File: config.mk
export PLATFORM = ihp-sg13g2
export DESIGN_NAME = cpu_trace_uart_flat
export DESIGN_NICKNAME = d
export VERILOG_FILES = /design/src/rtl/cpu_trace_uart_if.sv /design/src/rtl/cpu_trace_uart.sv /design/src/flat_wrapper.sv
export SDC_FILE = /design/constraint.sdc
export NUM_CORES = 1
export LEC_CHECK = 0
export ABC_AREA = 1
export BUFFER_PORTS_ARGS = -buffer_cell sg13g2_buf_1
export CELL_PAD_IN_SITES_DETAIL_PLACEMENT = 0
export CELL_PAD_IN_SITES_GLOBAL_PLACEMENT = 1
export CORE_MARGIN = 17
export CORE_UTILIZATION = 46
export DETAILED_ROUTE_END_ITERATION = 8
export PLACE_DENSITY = 0.79
export SYNTH_ARGS = -nofsm -noshare
export SYNTH_HDL_FRONTEND = slang
export SYNTH_SLANG_ARGS = --single-unit
File: constraint.sdc
create_clock -name clk -period 1.8 [get_ports clk]
set_input_delay 0 -clock clk [delete_from_list [all_inputs] [get_ports clk]]
set_output_delay 0 -clock clk [all_outputs]
set_load 0.02 [all_outputs]
File: src/rtl/cpu_trace_uart_if.sv
// ---------------------------------------------------------------------------
// cpu_trace_uart_if
//
// Bundles the CPU-side trace inputs and the UART-side outputs of
// cpu_trace_uart. The clock and reset stay as plain ports on the design.
//
// Signals:
//   clk_cpu   prescaled CPU clock (asynchronous to clk, synchronized inside)
//   pc        CPU program counter, 4 bits
//   inst      current instruction word, 8 bits
//   io_out    CPU output port, 4 bits
//   drop_clr  synchronous clear of the sticky drop flag
//   tx        UART serial output, idle high
//   busy      high while a trace line is being transmitted
//   drop      sticky flag: a CPU step arrived while busy
//
// Modports:
//   master  drives the CPU-side signals and observes the UART side
//   slave   the trace port itself
// ---------------------------------------------------------------------------
interface cpu_trace_uart_if;
  logic       clk_cpu;
  logic [3:0] pc;
  logic [7:0] inst;
  logic [3:0] io_out;
  logic       drop_clr;
  logic       tx;
  logic       busy;
  logic       drop;

  modport master (
    output clk_cpu, pc, inst, io_out, drop_clr,
    input  tx, busy, drop
  );

  modport slave (
    input  clk_cpu, pc, inst, io_out, drop_clr,
    output tx, busy, drop
  );
endinterface

File: src/rtl/cpu_trace_uart.sv
// ---------------------------------------------------------------------------
// cpu_trace_uart
//
// Serial trace port for the 4-bit CPU board. Each rising edge of the
// prescaled CPU clock triggers one ASCII line describing the CPU state:
//
//   hex(pc) ':' hex(inst[7:4]) hex(inst[3:0]) ' ' hex(io_out) CR LF
//
// The line goes out over a UART, LSB first, one start bit and one stop bit
// per character. Characters follow each other with no idle gap. A step that
// arrives while a line is still being sent is discarded and latches the
// sticky drop flag.
//
// Parameters:
//   CLKS_PER_BIT  clk cycles per UART bit (2..65535, default 434 for
//                 115200 baud from a 50 MHz clock)
//
// Ports:
//   clk      system clock
//   reset_n  asynchronous active-low reset
//   trc      cpu_trace_uart_if.slave: clk_cpu, pc, inst, io_out, drop_clr
//            in; tx, busy, drop out (all outputs registered)
//
// Build option:
//   TRACE_UART_PARITY_EN  when defined, an even-parity bit (XOR of the data
//                         bits) is sent between data bit 7 and the stop bit
//                         (8E1). When undefined, frames are 8N1.
// ---------------------------------------------------------------------------
module cpu_trace_uart #(
  parameter int unsigned CLKS_PER_BIT = 434
) (
  input  logic             clk,
  input  logic             reset_n,
  cpu_trace_uart_if.slave  trc
);

`ifdef TRACE_UART_PARITY_EN
  typedef enum logic [2:0] {
    S_IDLE   = 3'd0,
    S_START  = 3'd1,
    S_DATA   = 3'd2,
    S_PARITY = 3'd3,
    S_STOP   = 3'd4
  } state_e;
`else
  typedef enum logic [1:0] {
    S_IDLE  = 2'd0,
    S_START = 2'd1,
    S_DATA  = 2'd2,
    S_STOP  = 2'd3
  } state_e;
`endif

  // Last value of the bit timer; the timer runs 0..CLKS_PER_BIT-1.
  localparam logic [15:0] TMR_LAST = 16'(CLKS_PER_BIT - 1);

  // ASCII hex digit, uppercase.
  function automatic logic [7:0] hex_ascii(input logic [3:0] v);
    logic [7:0] r;
    if (v < 4'd10) begin
      r = 8'h30 + {4'h0, v};
    end else begin
      r = 8'h37 + {4'h0, v};
    end
    return r;
  endfunction

  // Character idx (0..7) of the trace line for snapshot {pc, inst, io_out}.
  function automatic logic [7:0] line_char(input logic [15:0] snap,
                                           input logic [2:0]  idx);
    logic [7:0] r;
    case (idx)
      3'd0:    r = hex_ascii(snap[15:12]);
      3'd1:    r = 8'h3A;
      3'd2:    r = hex_ascii(snap[11:8]);
      3'd3:    r = hex_ascii(snap[7:4]);
      3'd4:    r = 8'h20;
      3'd5:    r = hex_ascii(snap[3:0]);
      3'd6:    r = 8'h0D;
      3'd7:    r = 8'h0A;
      default: r = 8'h0A;
    endcase
    return r;
  endfunction

`ifdef TRACE_UART_PARITY_EN
  // Even parity: the bit that makes the total count of ones even.
  function automatic logic even_parity(input logic [7:0] d);
    return ^d;
  endfunction
`endif

  logic        s1_q, s2_q, s3_q;
  state_e      state_q, state_d;
  logic [15:0] tmr_q, tmr_d;
  logic [2:0]  bit_q, bit_d;
  logic [2:0]  chr_q, chr_d;
  logic [15:0] snap_q, snap_d;
  logic        tx_q, tx_d;
  logic        busy_q, busy_d;
  logic        drop_q, drop_d;

  logic        step_s;
  logic        tmr_last_s;
  logic        line_done_s;
  logic        accept_s;
  logic [7:0]  chr_byte_s;

  // clk_cpu synchronizer (s1, s2) plus history flop s3 for edge detection.
  always_ff @(posedge clk or negedge reset_n) begin
    if (!reset_n) begin
      s1_q <= 1'b0;
      s2_q <= 1'b0;
      s3_q <= 1'b0;
    end else begin
      s1_q <= trc.clk_cpu;
      s2_q <= s1_q;
      s3_q <= s2_q;
    end
  end

  // Next-state logic: bit timing, character sequencing, capture and drop.
  always_comb begin
    state_d = state_q;
    tmr_d   = tmr_q;
    bit_d   = bit_q;
    chr_d   = chr_q;
    snap_d  = snap_q;
    drop_d  = drop_q;
    tx_d    = 1'b1;

    step_s      = s2_q & ~s3_q;
    tmr_last_s  = (tmr_q == TMR_LAST);
    // Final cycle of the LF stop bit: the line ends here, so a step in this
    // same cycle can start the next line without being dropped.
    line_done_s = (state_q == S_STOP) && tmr_last_s && (chr_q == 3'd7);
    accept_s    = step_s && ((state_q == S_IDLE) || line_done_s);

    // Bit timer runs in every non-idle state and restarts per bit.
    if (state_q == S_IDLE) begin
      tmr_d = 16'd0;
    end else if (tmr_last_s) begin
      tmr_d = 16'd0;
    end else begin
      tmr_d = tmr_q + 16'd1;
    end

    case (state_q)
      S_IDLE: begin
        state_d = S_IDLE;
      end
      S_START: begin
        if (tmr_last_s) begin
          state_d = S_DATA;
        end else begin
          state_d = S_START;
        end
      end
      S_DATA: begin
        if (tmr_last_s) begin
          bit_d = bit_q + 3'd1;
          if (bit_q == 3'd7) begin
`ifdef TRACE_UART_PARITY_EN
            state_d = S_PARITY;
`else
            state_d = S_STOP;
`endif
          end else begin
            state_d = S_DATA;
          end
        end else begin
          state_d = S_DATA;
        end
      end
`ifdef TRACE_UART_PARITY_EN
      S_PARITY: begin
        if (tmr_last_s) begin
          state_d = S_STOP;
        end else begin
          state_d = S_PARITY;
        end
      end
`endif
      S_STOP: begin
        if (tmr_last_s) begin
          chr_d = chr_q + 3'd1;
          if (chr_q == 3'd7) begin
            state_d = S_IDLE;
          end else begin
            state_d = S_START;
          end
        end else begin
          state_d = S_STOP;
        end
      end
      default: begin
        state_d = S_IDLE;
      end
    endcase

    // A new line overrides whatever the sequencing above decided.
    if (accept_s) begin
      state_d = S_START;
      tmr_d   = 16'd0;
      bit_d   = 3'd0;
      chr_d   = 3'd0;
      snap_d  = {trc.pc, trc.inst, trc.io_out};
    end else begin
      snap_d  = snap_q;
    end

    // Set wins over clear when both happen in the same cycle.
    if (step_s && !accept_s) begin
      drop_d = 1'b1;
    end else if (trc.drop_clr) begin
      drop_d = 1'b0;
    end else begin
      drop_d = drop_q;
    end

    // Outputs are computed from the next state so tx/busy are registered
    // and line up with the state they describe.
    chr_byte_s = line_char(snap_d, chr_d);
    case (state_d)
      S_IDLE:   tx_d = 1'b1;
      S_START:  tx_d = 1'b0;
      S_DATA:   tx_d = chr_byte_s[bit_d];
`ifdef TRACE_UART_PARITY_EN
      S_PARITY: tx_d = even_parity(chr_byte_s);
`endif
      S_STOP:   tx_d = 1'b1;
      default:  tx_d = 1'b1;
    endcase
    busy_d = (state_d != S_IDLE);
  end

  // State, counters, snapshot and registered outputs.
  always_ff @(posedge clk or negedge reset_n) begin
    if (!reset_n) begin
      state_q <= S_IDLE;
      tmr_q   <= 16'd0;
      bit_q   <= 3'd0;
      chr_q   <= 3'd0;
      snap_q  <= 16'd0;
      tx_q    <= 1'b1;
      busy_q  <= 1'b0;
      drop_q  <= 1'b0;
    end else begin
      state_q <= state_d;
      tmr_q   <= tmr_d;
      bit_q   <= bit_d;
      chr_q   <= chr_d;
      snap_q  <= snap_d;
      tx_q    <= tx_d;
      busy_q  <= busy_d;
      drop_q  <= drop_d;
    end
  end

  assign trc.tx   = tx_q;
  assign trc.busy = busy_q;
  assign trc.drop = drop_q;

endmodule

File: src/flat_wrapper.sv
// flat-port wrapper written by rule: the top's interface ports become plain ports
module cpu_trace_uart_flat 
#(
  parameter int unsigned CLKS_PER_BIT = 434
)
  (clk, reset_n, trc_clk_cpu, trc_pc, trc_inst, trc_io_out, trc_drop_clr, trc_tx, trc_busy, trc_drop);
  cpu_trace_uart_if trc_i ();
  input  logic clk;
  input  logic reset_n;
  input wire logic [$bits(trc_i.clk_cpu)-1:0] trc_clk_cpu;
  input wire logic [$bits(trc_i.pc)-1:0] trc_pc;
  input wire logic [$bits(trc_i.inst)-1:0] trc_inst;
  input wire logic [$bits(trc_i.io_out)-1:0] trc_io_out;
  input wire logic [$bits(trc_i.drop_clr)-1:0] trc_drop_clr;
  output wire logic [$bits(trc_i.tx)-1:0] trc_tx;
  output wire logic [$bits(trc_i.busy)-1:0] trc_busy;
  output wire logic [$bits(trc_i.drop)-1:0] trc_drop;
  assign trc_i.clk_cpu = trc_clk_cpu;
  assign trc_i.pc = trc_pc;
  assign trc_i.inst = trc_inst;
  assign trc_i.io_out = trc_io_out;
  assign trc_i.drop_clr = trc_drop_clr;
  assign trc_tx = trc_i.tx;
  assign trc_busy = trc_i.busy;
  assign trc_drop = trc_i.drop;
  cpu_trace_uart #(.CLKS_PER_BIT(CLKS_PER_BIT)) u_core (.clk(clk), .reset_n(reset_n), .trc(trc_i));
endmodule
==> results of run 1 <==
## worst max-delay path: stages, from the launching register on
cell and delay, ns:
dfrbpq_1 0.21, inv_4 0.03, nor2_2 0.05, nand2_2 0.07
nor2_2 0.06, nand4_1 0.10, buf_2 0.10, nand2_2 0.04
nand2_2 0.13, buf_8 0.12, nand2_2 0.07, buf_1 0.09
inv_2 0.04, nor3_2 0.16, buf_1 0.11, nand3_1 0.06
nor2b_2 0.10, nand2_2 0.03, nand2_2 0.05, nand2_2 0.04
nand2_2 0.04, nand2_2 0.03, a21oi_2 0.04
## where the power goes
part,switching [W],internal [W]
Combinational,0.000342,0.000244
Clock,0.000238,0.000187
Sequential,0.0000375,0.00160
Total,0.000618,0.00203
## sequential cells by signal (all words and copies together), names as in the netlist
name,count
u_core.tmr_q,16
u_core.state_q,2
u_core.s2_q,1
u_core.snap_q,16
u_core.bit_q,3
u_core.trc.busy,1
u_core.trc.tx,1
u_core.chr_q,3
u_core.s1_q,1
u_core.trc.drop,1
u_core.s3_q,1
## cell type report
| type | count | area share (%) |
|---|---|---|
| clock buffer | 9 | 2.15 |
| sequential | 46 | 37.3 |
| multi-input combinational | 255 | 38.2 |
| inverter | 51 | 4.90 |
| clock inverter | 2 | 0.179 |
| timing repair buffer | 130 | 17.3 |
## stage by stage
step                      instances  instance area, um2
after floorplan                 357                4830
after global placement          462                5590
after detailed placement        462                5590
after CTS                       485                5870
after global routing            493                6070
final                           493                6070
## routing by layer
layer / vias to the layer above / GRT usage (%)
Metal5: - / 0
Metal4: 0 / 0
Metal3: 41 / 10.2
Metal2: 1091 / 19.2
Metal1: 1429 / -
## worst paths after layout
kind	cells after the start	slack [ns]	to	from
min reg2reg	0	0.19	u_core.s2_q$_DFF_PN0_	u_core.s1_q$_DFF_PN0_
min	3	0.02	u_core.snap_q[3]$_DFF_PN0_	trc_io_out[3]
max reg2reg	22	-0.11	u_core.trc.tx$_DFF_PN1_	u_core.tmr_q[8]$_DFF_PN0_
max in group asynchronous	3	1.18	u_core.tmr_q[9]$_DFF_PN0_	reset_n
min in group asynchronous	1	0.06	u_core.trc.tx$_DFF_PN1_	reset_n
max	22	-0.11	u_core.trc.tx$_DFF_PN1_	u_core.tmr_q[8]$_DFF_PN0_
## kinds of logic after synthesis
logic type	after synthesis	share of synthesized area (%)
buf+inv	56	7.32
xor+xnor	3	0.901
flops	46	46.6
simple gates	225	39.7
compound gates	27	5.48
## cell usage in the layout (no fill, tap or decap), types with 4 or more instances in the layout
| cell type | synthesis | layout |
|---|---|---|
| buf_1 | 1 | 116 |
| nand2_1 | 75 | 66 |
| inv_1 | 46 | 44 |
| dfrbpq_1 | 46 | 41 |
| nor2_1 | 44 | 36 |
| nand2_2 | 16 | 25 |
| nand3_1 | 25 | 25 |
| nor2_2 | 12 | 20 |
| nor3_1 | 18 | 17 |
| nand2b_1 | 16 | 16 |
| o21ai_1 | 14 | 14 |
| buf_4 | 1 | 11 |
| inv_2 | 4 | 8 |
| a21oi_2 | 3 | 7 |
| nand4_1 | 6 | 6 |
| nor2b_1 | 7 | 6 |
| a21oi_1 | 9 | 5 |
| buf_2 | 2 | 5 |
| dfrbpq_2 | 0 | 5 |
| dlygate4sd3_1 | 0 | 4 |
## what timing repair did
action | in CTS | in global routing
gates resized for setup | 3 | 36
hold buffers | 4 | 0
hold endpoints to repair | 4 | 0
setup buffers | 8 | 8
pin swaps | 3 | 11
setup endpoints to repair | 2 | 5
==> impl_metrics.json, run 1 <==
{
  "outcome": "complete, but fails checks",
  "failed_checks": "negative setup slack",
  "slew_headroom_pct": 90.5,
  "routed_wirelength_mm": 8.95,
  "htreeDepth": 3,
  "hpwlAfterDp_mm": 7.02,
  "ff_latch_area_mm2": 0.00226,
  "routed-wl-metal3_mm": 3.40,
  "portBuffers": 22,
  "tritoncts": "built",
  "first_iter_violations": 95,
  "cts.clk_slew.worst_paths_ns": 0.05,
  "taps": 0,
  "clk_path_buf_depth": 2,
  "antenna_found_initial": 0,
  "crit_path_end_kind": "register",
  "netlist.area_leader.share_pct": 46.6,
  "nets": 513,
  "grt-ovfl-total": 0,
  "gp_routability_congestion": 0.455,
  "avgSynthCellArea_um2": 13.5,
  "dp_slack_ns": -0.116,
  "setup_tns_ns": -0.106,
  "antenna_cells": 0,
  "clock_skew_ns": 0.00660,
  "dr_wl_metal4_um": 188,
  "vias_per_cell": 5.19,
  "multiInputGateArea_mm2": 0.00232,
  "via_count": 2561,
  "ys_types": 26,
  "mappedNetlistArea_mm2": 0.00483,
  "core_area_mm2": 0.0100,
  "highest_layer": "Metal4",
  "min_period_over_period_pct": 106,
  "crit_path_max_fanout": 7,
  "cp-start-kind": "register",
  "setup_viol": 1,
  "rsz0062_at_grt": "yes",
  "die_h_um": 136,
  "io_pins": 23,
  "grt.total_usage_pct": 7.10,
  "yosys-top-cells-count": "nand2_1 (75), dfrbpq_1 (46), inv_1 (46), nor2_1 (44), nand3_1 (25)",
  "grt_pass1_wl_mm": 14.8,
  "drt-metal2-wl_mm": 5.36,
  "drv_fanout": 0,
  "dieArea_mm2": 0.0186,
  "synth_seq_cells": 46,
  "clock_sinks": 46,
  "ant_nets": 0,
  "hold_viol_final": 0,
  "synth-main-ff-cell": "dfrbpq_1",
  "maxSlewViolCount": 0,
  "drv_cap": 0,
  "drc": 0,
  "grt_pass1_vias": 2575,
  "power_density_mw_per_mm2": 436,
  "synth_warnings": 1,
  "worstPathRequired_ns": 1.92,
  "setup_ws_ns": -0.106,
  "ir_drop_uv": 4200,
  "dr.pass1.iters": 4,
  "clock_tree.root_cell": "buf_4",
  "synth_cells": 357,
  "die_x_um": 136,
  "area_growth_pct": 25.7,
  "grt_max_degree": 9,
  "synth_area_leaders": "dfrbpq_1 (47%), nand2_1 (11%), nor2_1 (6.6%)",
  "wire_per_inst_um": 18.1,
  "yosysSeqAreaShare_pct": 46.6,
  "p_leak_nw": 269,
  "yosysTopAreaCell": "dfrbpq_1",
  "tightest_slew_ns": 0.238,
  "clk_latency_ns": 0.24,
  "hold_class": "in2reg",
  "fill_cells": 587,
  "critical_path_class": "reg2reg",
  "crit_arrival_ns": 2.02,
  "yosysMostFrequentCell": "nand2_1",
  "fmax_mhz": 525,
  "drive_gt1_share_pct": 18.3,
  "num_rows": 26,
  "postLayoutCoreUtil_pct": 60.7,
  "cts_made_buffers": 9,
  "power.total_w": 0.00265,
  "min_period_ns": 1.91,
  "synth_fp_nets": 377,
  "initial_core_util_pct": 48.3,
  "whs_ns": 0.0173
}
(Power assumes the default switching activity.)
==> run 2: changes to the inputs <==
--- a/config.mk
+++ b/config.mk
@@ -6,13 +6,13 @@
 export NUM_CORES = 1
 export LEC_CHECK = 0
 export ABC_AREA = 1
-export BUFFER_PORTS_ARGS = -buffer_cell sg13g2_buf_1
 export CELL_PAD_IN_SITES_DETAIL_PLACEMENT = 0
 export CELL_PAD_IN_SITES_GLOBAL_PLACEMENT = 1
 export CORE_MARGIN = 17
-export CORE_UTILIZATION = 46
+export CORE_UTILIZATION = 49
 export DETAILED_ROUTE_END_ITERATION = 8
-export PLACE_DENSITY = 0.79
+export DONT_BUFFER_PORTS = 1
+export PLACE_DENSITY = 0.8
 export SYNTH_ARGS = -nofsm -noshare
 export SYNTH_HDL_FRONTEND = slang
 export SYNTH_SLANG_ARGS = --single-unit
==> run 2 against run 1 <==
  * The run still ends with negative setup slack unresolved
  * Clock power about the same
  * Critical path type unchanged
  * Sequential share of layout area is 0.94 points lower
  * Sequential power barely moved
  * Largest cell class unchanged
  * Highest routed layer unchanged
==> impl_metrics.json, run 2 (synthesis results as in run 1) <==
{
  "min_period_ns": 1.92,
  "hold_viol_final": 0,
  "routed-wl-metal3_mm": 3.56,
  "tritoncts": "built",
  "postLayoutCoreUtil_pct": 66.8,
  "initial_core_util_pct": 51.7,
  "clock_sinks": 46,
  "clock_skew_ns": 0.00659,
  "cp_slowest_cell": "o21ai_1",
  "tightest_slew_ns": 0.259,
  "wire_per_inst_um": 19.1,
  "final_common_cell": "buf_1",
  "crit_path_end_kind": "register",
  "core_area_mm2": 0.00934,
  "crit_chain": "inv_4, nor2_2, nand2_2, nor2_2, nand4_1, buf_2, nand2_2, nand2_2, buf_4, buf_8, o21ai_1, buf_1, buf_1, buf_1, buf_1, buf_1, buf_1, buf_1, buf_1, buf_1",
  "cpLargestDelayFamily": "buffers and inverters",
  "antenna_found_initial": 0,
  "setup_tns_ns": -0.199,
  "htreeDepth": 3,
  "routed_wirelength_mm": 9.56,
  "drt-metal2-wl_mm": 5.57,
  "critical_path_class": "reg2reg",
  "io_pins": 23,
  "area_growth_pct": 29.1,
  "dr.pass1.iters": 4,
  "maxSlewViolCount": 0,
  "comb_power_share_pct": 23.3,
  "via_count": 2654,
  "reg2reg_to": "u_core.snap_q[12]$_DFF_PN0_",
  "dieArea_mm2": 0.0178,
  "crit_arrival_ns": 2.04,
  "power_density_mw_per_mm2": 433,
  "fmax_mhz": 520,
  "use_metal3_pct": 10.2,
  "portBuffers": 0,
  "p_clk_share_pct": 15.8,
  "clock_tree.root_cell": "buf_4",
  "crit_path_max_fanout": 7,
  "drive_gt1_share_pct": 20.0,
  "worstSetupStartpoint": "u_core.tmr_q[8]$_DFF_PN0_",
  "drv_cap": 0,
  "crit_cells": 20,
  "whs_ns": 0.0295,
  "nets": 521,
  "failed_checks": "negative setup slack",
  "die_h_um": 133,
  "p_leak_nw": 226,
  "max_stage_delay_ns": 0.22,
  "grt_max_degree": 47,
  "switchingPower_w": 0.000641,
  "grt-ovfl-total": 0,
  "grt_use_metal2_pct": 21.8,
  "outcome": "complete, but fails checks",
  "endpoint": "u_core.snap_q[12]$_DFF_PN0_",
  "clk_path_buf_depth": 2,
  "drv_fanout": 0,
  "hold_depth": 3,
  "rrSetupSlack_ns": -0.12,
  "cts.clk_slew.worst_paths_ns": 0.05,
  "cp-start-kind": "register",
  "cts_made_buffers": 9,
  "fill_cells": 499,
  "worstPathRequired_ns": 1.92,
  "metal4_usage_pct": 0,
  "drc": 0,
  "clk_latency_ns": 0.23,
  "r2r-start": "u_core.tmr_q[8]$_DFF_PN0_",
  "hold_class": "in2reg",
  "grt_pass1_vias": 2557,
  "swShare_pct": 23.8,
  "reg_top3": "u_core.snap_q: 16 flops, u_core.tmr_q: 16 flops",
  "taps": 0,
  "num_rows": 25,
  "min_period_over_period_pct": 107,
  "slew_headroom_pct": 89.7,
  "cp_num_buf_inv": 13,
  "dr_wl_metal4_um": 426,
  "hpwlAfterDp_mm": 6.74,
  "first_iter_violations": 140,
  "p_int_w": 0.00206,
  "die_x_um": 133,
  "vias_per_cell": 5.30,
  "worst_r2r_path_depth": 20,
  "power_frac_seq_pct": 61.0,
  "antenna_cells": 0,
  "grt_pass1_wl_mm": 15.3,
  "ir_drop_uv": 6290,
  "gp_routability_congestion": 0.457,
  "cp_common_cell": "buf_1",
  "mostFrequentLayoutCells": "buf_1 (113), nand2_1 (62), inv_1 (45), dfrbpq_1 (39), nor2_1 (36)",
  "grt.total_usage_pct": 7.65,
  "setup_viol": 2,
  "rsz0062_at_grt": "yes",
  "ant_nets": 0,
  "top_usage_layer": "Metal2",
  "setup_ws_ns": -0.122
}
==> run 2: how the worst min path moves through the flow <==
stage                             start                           to  slack (ns)
after CTS                   trc_inst[6]  u_core.snap_q[10]$_DFF_PN0_        0.01
final                     trc_io_out[0]   u_core.snap_q[0]$_DFF_PN0_        0.03
after detailed placement    trc_clk_cpu        u_core.s1_q$_DFF_PN0_        0.03
after floorplan             trc_clk_cpu        u_core.s1_q$_DFF_PN0_        0.03
after global placement      trc_clk_cpu        u_core.s1_q$_DFF_PN0_        0.03
after global routing        trc_inst[7]  u_core.snap_q[11]$_DFF_PN0_        0.02
==> run 2: repair_timing <==
item,4_1_cts,5_1_grt
hold buffers,10,0
endpoints found under the hold margin,55,0
endpoints found under the setup margin,1,12
setup buffers,30,15
gates resized for setup,24,24
pin swaps,23,13
==> run 2: power by group through the flow <==
stage / Combinational (W) / Clock, W / Sequential (W)
after floorplan: 0.000332 / 0 / 0.00166
after global placement: 0.000478 / 0 / 0.00166
after detailed placement: 0.000486 / 0 / 0.00166
after CTS: 0.000563 / 0.000434 / 0.00164
after global routing: 0.000709 / 0.000470 / 0.00165
final: 0.000628 / 0.000426 / 0.00165
==> run 2: layer usage <==
| metal | part of all wire [%] | vias up |
|---|---|---|
| Metal1 | - | 1446 |
| Metal2 | 58 | 1132 |
| Metal3 | 37 | 76 |
| Metal4 | 4.5 | 0 |
| Metal5 | 0 | - |
==> run 2: worst register-to-register path, stage delays in order, from the launching register on <==
cell and delay, ns:
dfrbpq_2 0.20, inv_4 0.03, nor2_2 0.05, nand2_2 0.07, nor2_2 0.06, nand4_1 0.11
buf_2 0.11, nand2_2 0.04, nand2_2 0.06, buf_4 0.10, buf_8 0.08, o21ai_1 0.22
buf_1 0.15, buf_1 0.08, buf_1 0.07, buf_1 0.06, buf_1 0.07, buf_1 0.07
buf_1 0.06, buf_1 0.06, buf_1 0.06
==> run 2: final cells by class <==
cell class                      count  area [um2]  share of cell area [%]
Clock inverter                      2        10.9                   0.174
Timing Repair Buffer              138        1200                    19.3
Sequential cell                    46        2270                    36.3
Multi-Input combinational cell    255        2330                    37.4
Inverter                           51         296                    4.74
Clock buffer                        9         131                    2.09
==> run 2: metrics by stage <==
step	std cells	instance area, um2	total power, W	setup slack [ns]
detailed placement	428	5350	0.00215	-0.0869
floorplan	357	4830	0.00199	0.128
finish	501	6240	0.00270	-0.122
global route	501	6240	0.00283	-0.278
CTS	479	5990	0.00264	-0.00429
global placement	428	5350	0.00213	-0.0418
==> run 3: changes to the inputs <==
--- a/config.mk
+++ b/config.mk
@@ -9,10 +9,11 @@
 export CELL_PAD_IN_SITES_DETAIL_PLACEMENT = 0
 export CELL_PAD_IN_SITES_GLOBAL_PLACEMENT = 1
 export CORE_MARGIN = 17
-export CORE_UTILIZATION = 49
+export CORE_UTILIZATION = 45
 export DETAILED_ROUTE_END_ITERATION = 8
 export DONT_BUFFER_PORTS = 1
-export PLACE_DENSITY = 0.8
+export PLACE_DENSITY_LB_ADDON = 0.1
+export SLEW_MARGIN = 20
 export SYNTH_ARGS = -nofsm -noshare
 export SYNTH_HDL_FRONTEND = slang
 export SYNTH_SLANG_ARGS = --single-unit
==> run 3 against run 2 <==
  * The run still ends with negative setup slack unresolved
  * First-iteration DRC count decreased by 35%
  * Clock-buffer cell count is the same
  * Sequential share of layout area grew 1.2 points
  * Via count shrank 6.5%
  * Global-route usage down 0.94 points
  * Total power fell by 0.80%
  * Worst setup slack better by 0.095 ns
  * Wire length shrank 4.2%
  * Flip-flop and latch count is the same
  * Non-clock buffer count shrank 23
  * Largest power group unchanged
==> impl_metrics.json, run 3 (synthesis results as in run 1) <==
{
  "clk_latency_ns": 0.23,
  "routed_wirelength_mm": 9.16,
  "tightest_slew_ns": 0.235,
  "drv_fanout": 0,
  "reg_top3": "u_core.snap_q: 16 flops, u_core.tmr_q: 16 flops",
  "drive_gt1_share_pct": 22.6,
  "hold_viol_final": 0,
  "min_period_over_period_pct": 102,
  "p_leak_nw": 286,
  "grt_max_degree": 47,
  "hpwlAfterDp_mm": 6.75,
  "crit_arrival_ns": 1.93,
  "clock_sinks": 46,
  "maxSlewViolCount": 0,
  "fmax_mhz": 547,
  "final_common_cell": "buf_1",
  "dpl_cell_area_mm2": 0.00550,
  "fill_cells": 579,
  "clock_tree.root_cell": "buf_4",
  "power_density_mw_per_mm2": 444,
  "routed-wl-metal3_mm": 3.49,
  "cp_slowest_cell": "nor3_2",
  "io_pins": 23,
  "dr_wl_metal4_um": 88,
  "clock_skew_ns": 0.00834,
  "cp_common_cell": "nand2_2",
  "die_h_um": 138,
  "hold_class": "in2reg",
  "tritoncts": "built",
  "crit_path_max_fanout": 8,
  "ant_nets": 0,
  "clk_path_buf_depth": 2,
  "max_stage_delay_ns": 0.20,
  "cts_made_buffers": 9,
  "mostFrequentLayoutCells": "buf_1 (88), nand2_1 (59), inv_1 (43), dfrbpq_1 (39), nor2_1 (38)",
  "power.total_w": 0.00268,
  "wire_per_inst_um": 19.2,
  "core_area_mm2": 0.0101,
  "via_count": 2482,
  "drc": 0,
  "worstPathRequired_ns": 1.91,
  "cp_num_buf_inv": 4,
  "grt_pass1_wl_mm": 14.7,
  "final_cell_area_mm2": 0.00604,
  "cpLargestDelayFamily": "simple AND/OR/NAND/NOR gates",
  "failed_checks": "negative setup slack",
  "area_growth_pct": 24.9,
  "vias_per_cell": 5.19,
  "highest_layer": "Metal4",
  "min_period_ns": 1.83,
  "first_iter_violations": 91,
  "portBuffers": 0,
  "slew_headroom_pct": 90.6,
  "ir_drop_uv": 7110,
  "num_rows": 26,
  "setup_tns_ns": -0.0275,
  "htreeDepth": 3,
  "cts.clk_slew.worst_paths_ns": 0.05,
  "taps": 0,
  "antenna_found_initial": 0,
  "crit_chain": "nand2_2, inv_2, nand2_2, nor2_2, nand4_1, buf_4, nand2_2, nand2_2, buf_4, buf_1, nand2_1, nor3_2, nand2_1, nor2_1, nor2_1, nor2b_2, nand2_1, nand2_2, nand2_2, nand2_2, nand2_2, a21oi_2",
  "dp_slack_ns": -0.0547,
  "crit_path_end_kind": "register",
  "critical_path_class": "reg2reg",
  "outcome": "complete, but fails checks",
  "nets": 498,
  "dr.pass1.iters": 4,
  "initial_core_util_pct": 47.6,
  "dieArea_mm2": 0.0189,
  "setup_viol": 1,
  "cp-start-kind": "register",
  "drv_cap": 0,
  "drt-metal2-wl_mm": 5.58,
  "grt_pass1_vias": 2505,
  "grt.total_usage_pct": 6.72,
  "rsz0062_at_grt": "yes",
  "die_x_um": 138,
  "gp_routability_congestion": 0.486,
  "antenna_cells": 0,
  "setup_ws_ns": -0.0275,
  "grt-ovfl-total": 0
}
==> run 3: where the power goes <==
part	switching (W)	internal, W
registers	0.0000393	0.00160
logic	0.000356	0.000263
clock network	0.000230	0.000187
total	0.000626	0.00205
==> run 3: path summary, 6_finish.rpt <==
check                      slack (ns)                    endpoint                       from  cells past startpoint
max                             -0.03     u_core.trc.tx$_DFF_PN1_  u_core.tmr_q[5]$_DFF_PN0_                     22
min                              0.02  u_core.snap_q[0]$_DFF_PN0_              trc_io_out[0]                      3
max reg2reg                     -0.03     u_core.trc.tx$_DFF_PN1_  u_core.tmr_q[5]$_DFF_PN0_                     22
min reg2reg                      0.20       u_core.s2_q$_DFF_PN0_      u_core.s1_q$_DFF_PN0_                      0
max in group asynchronous        0.70  u_core.tmr_q[12]$_DFF_PN0_                    reset_n                      4
min in group asynchronous        0.46   u_core.chr_q[0]$_DFF_PN0_                    reset_n                      2
==> run 3: worst register-to-register path, delay by kind of cell, from the launching register on <==
kind	cells	stage delay, ns
buffers and inverters	4	0.37
DFF	1	0.19
and+or+nand+nor	17	1.12
AOI/OAI and AO/OA	1	0.04
==> run 3: layout make-up <==
cell class                      count  area (um2)  area share (%)
Clock inverter                      2        10.9           0.180
Inverter                           51         299            4.96
Timing Repair Buffer              115         987            16.4
Multi-Input combinational cell    255        2340            38.8
Sequential cell                    46        2270            37.5
Clock buffer                        9         131            2.16
==> run 3: metal layers <==
layer   track usage, %  vias up
Metal5               0        -
Metal4               0        0
Metal3            9.28       24
Metal2            18.8     1053
Metal1               -     1405
==> run 3: timing repair <==
action,4_1_cts,5_1_grt
endpoints found under the hold margin,53,0
setup endpoints to repair,1,5
pin swaps,16,12
hold buffers,8,0
setup buffers,5,3
resized for setup,22,25
==> run 3: through the flow <==
| step | util (%) | hold slack [ns] | instances |
|---|---|---|---|
| finish | 59.5 | 0.0165 | 478 |
| global route | 59.5 | 0.0139 | 478 |
| detailed placement | 54.2 | 0.0325 | 444 |
| floorplan | - | 0.0322 | 357 |
| CTS | 58.0 | 0.00287 | 468 |
| global placement | 54.2 | 0.0324 | 444 |
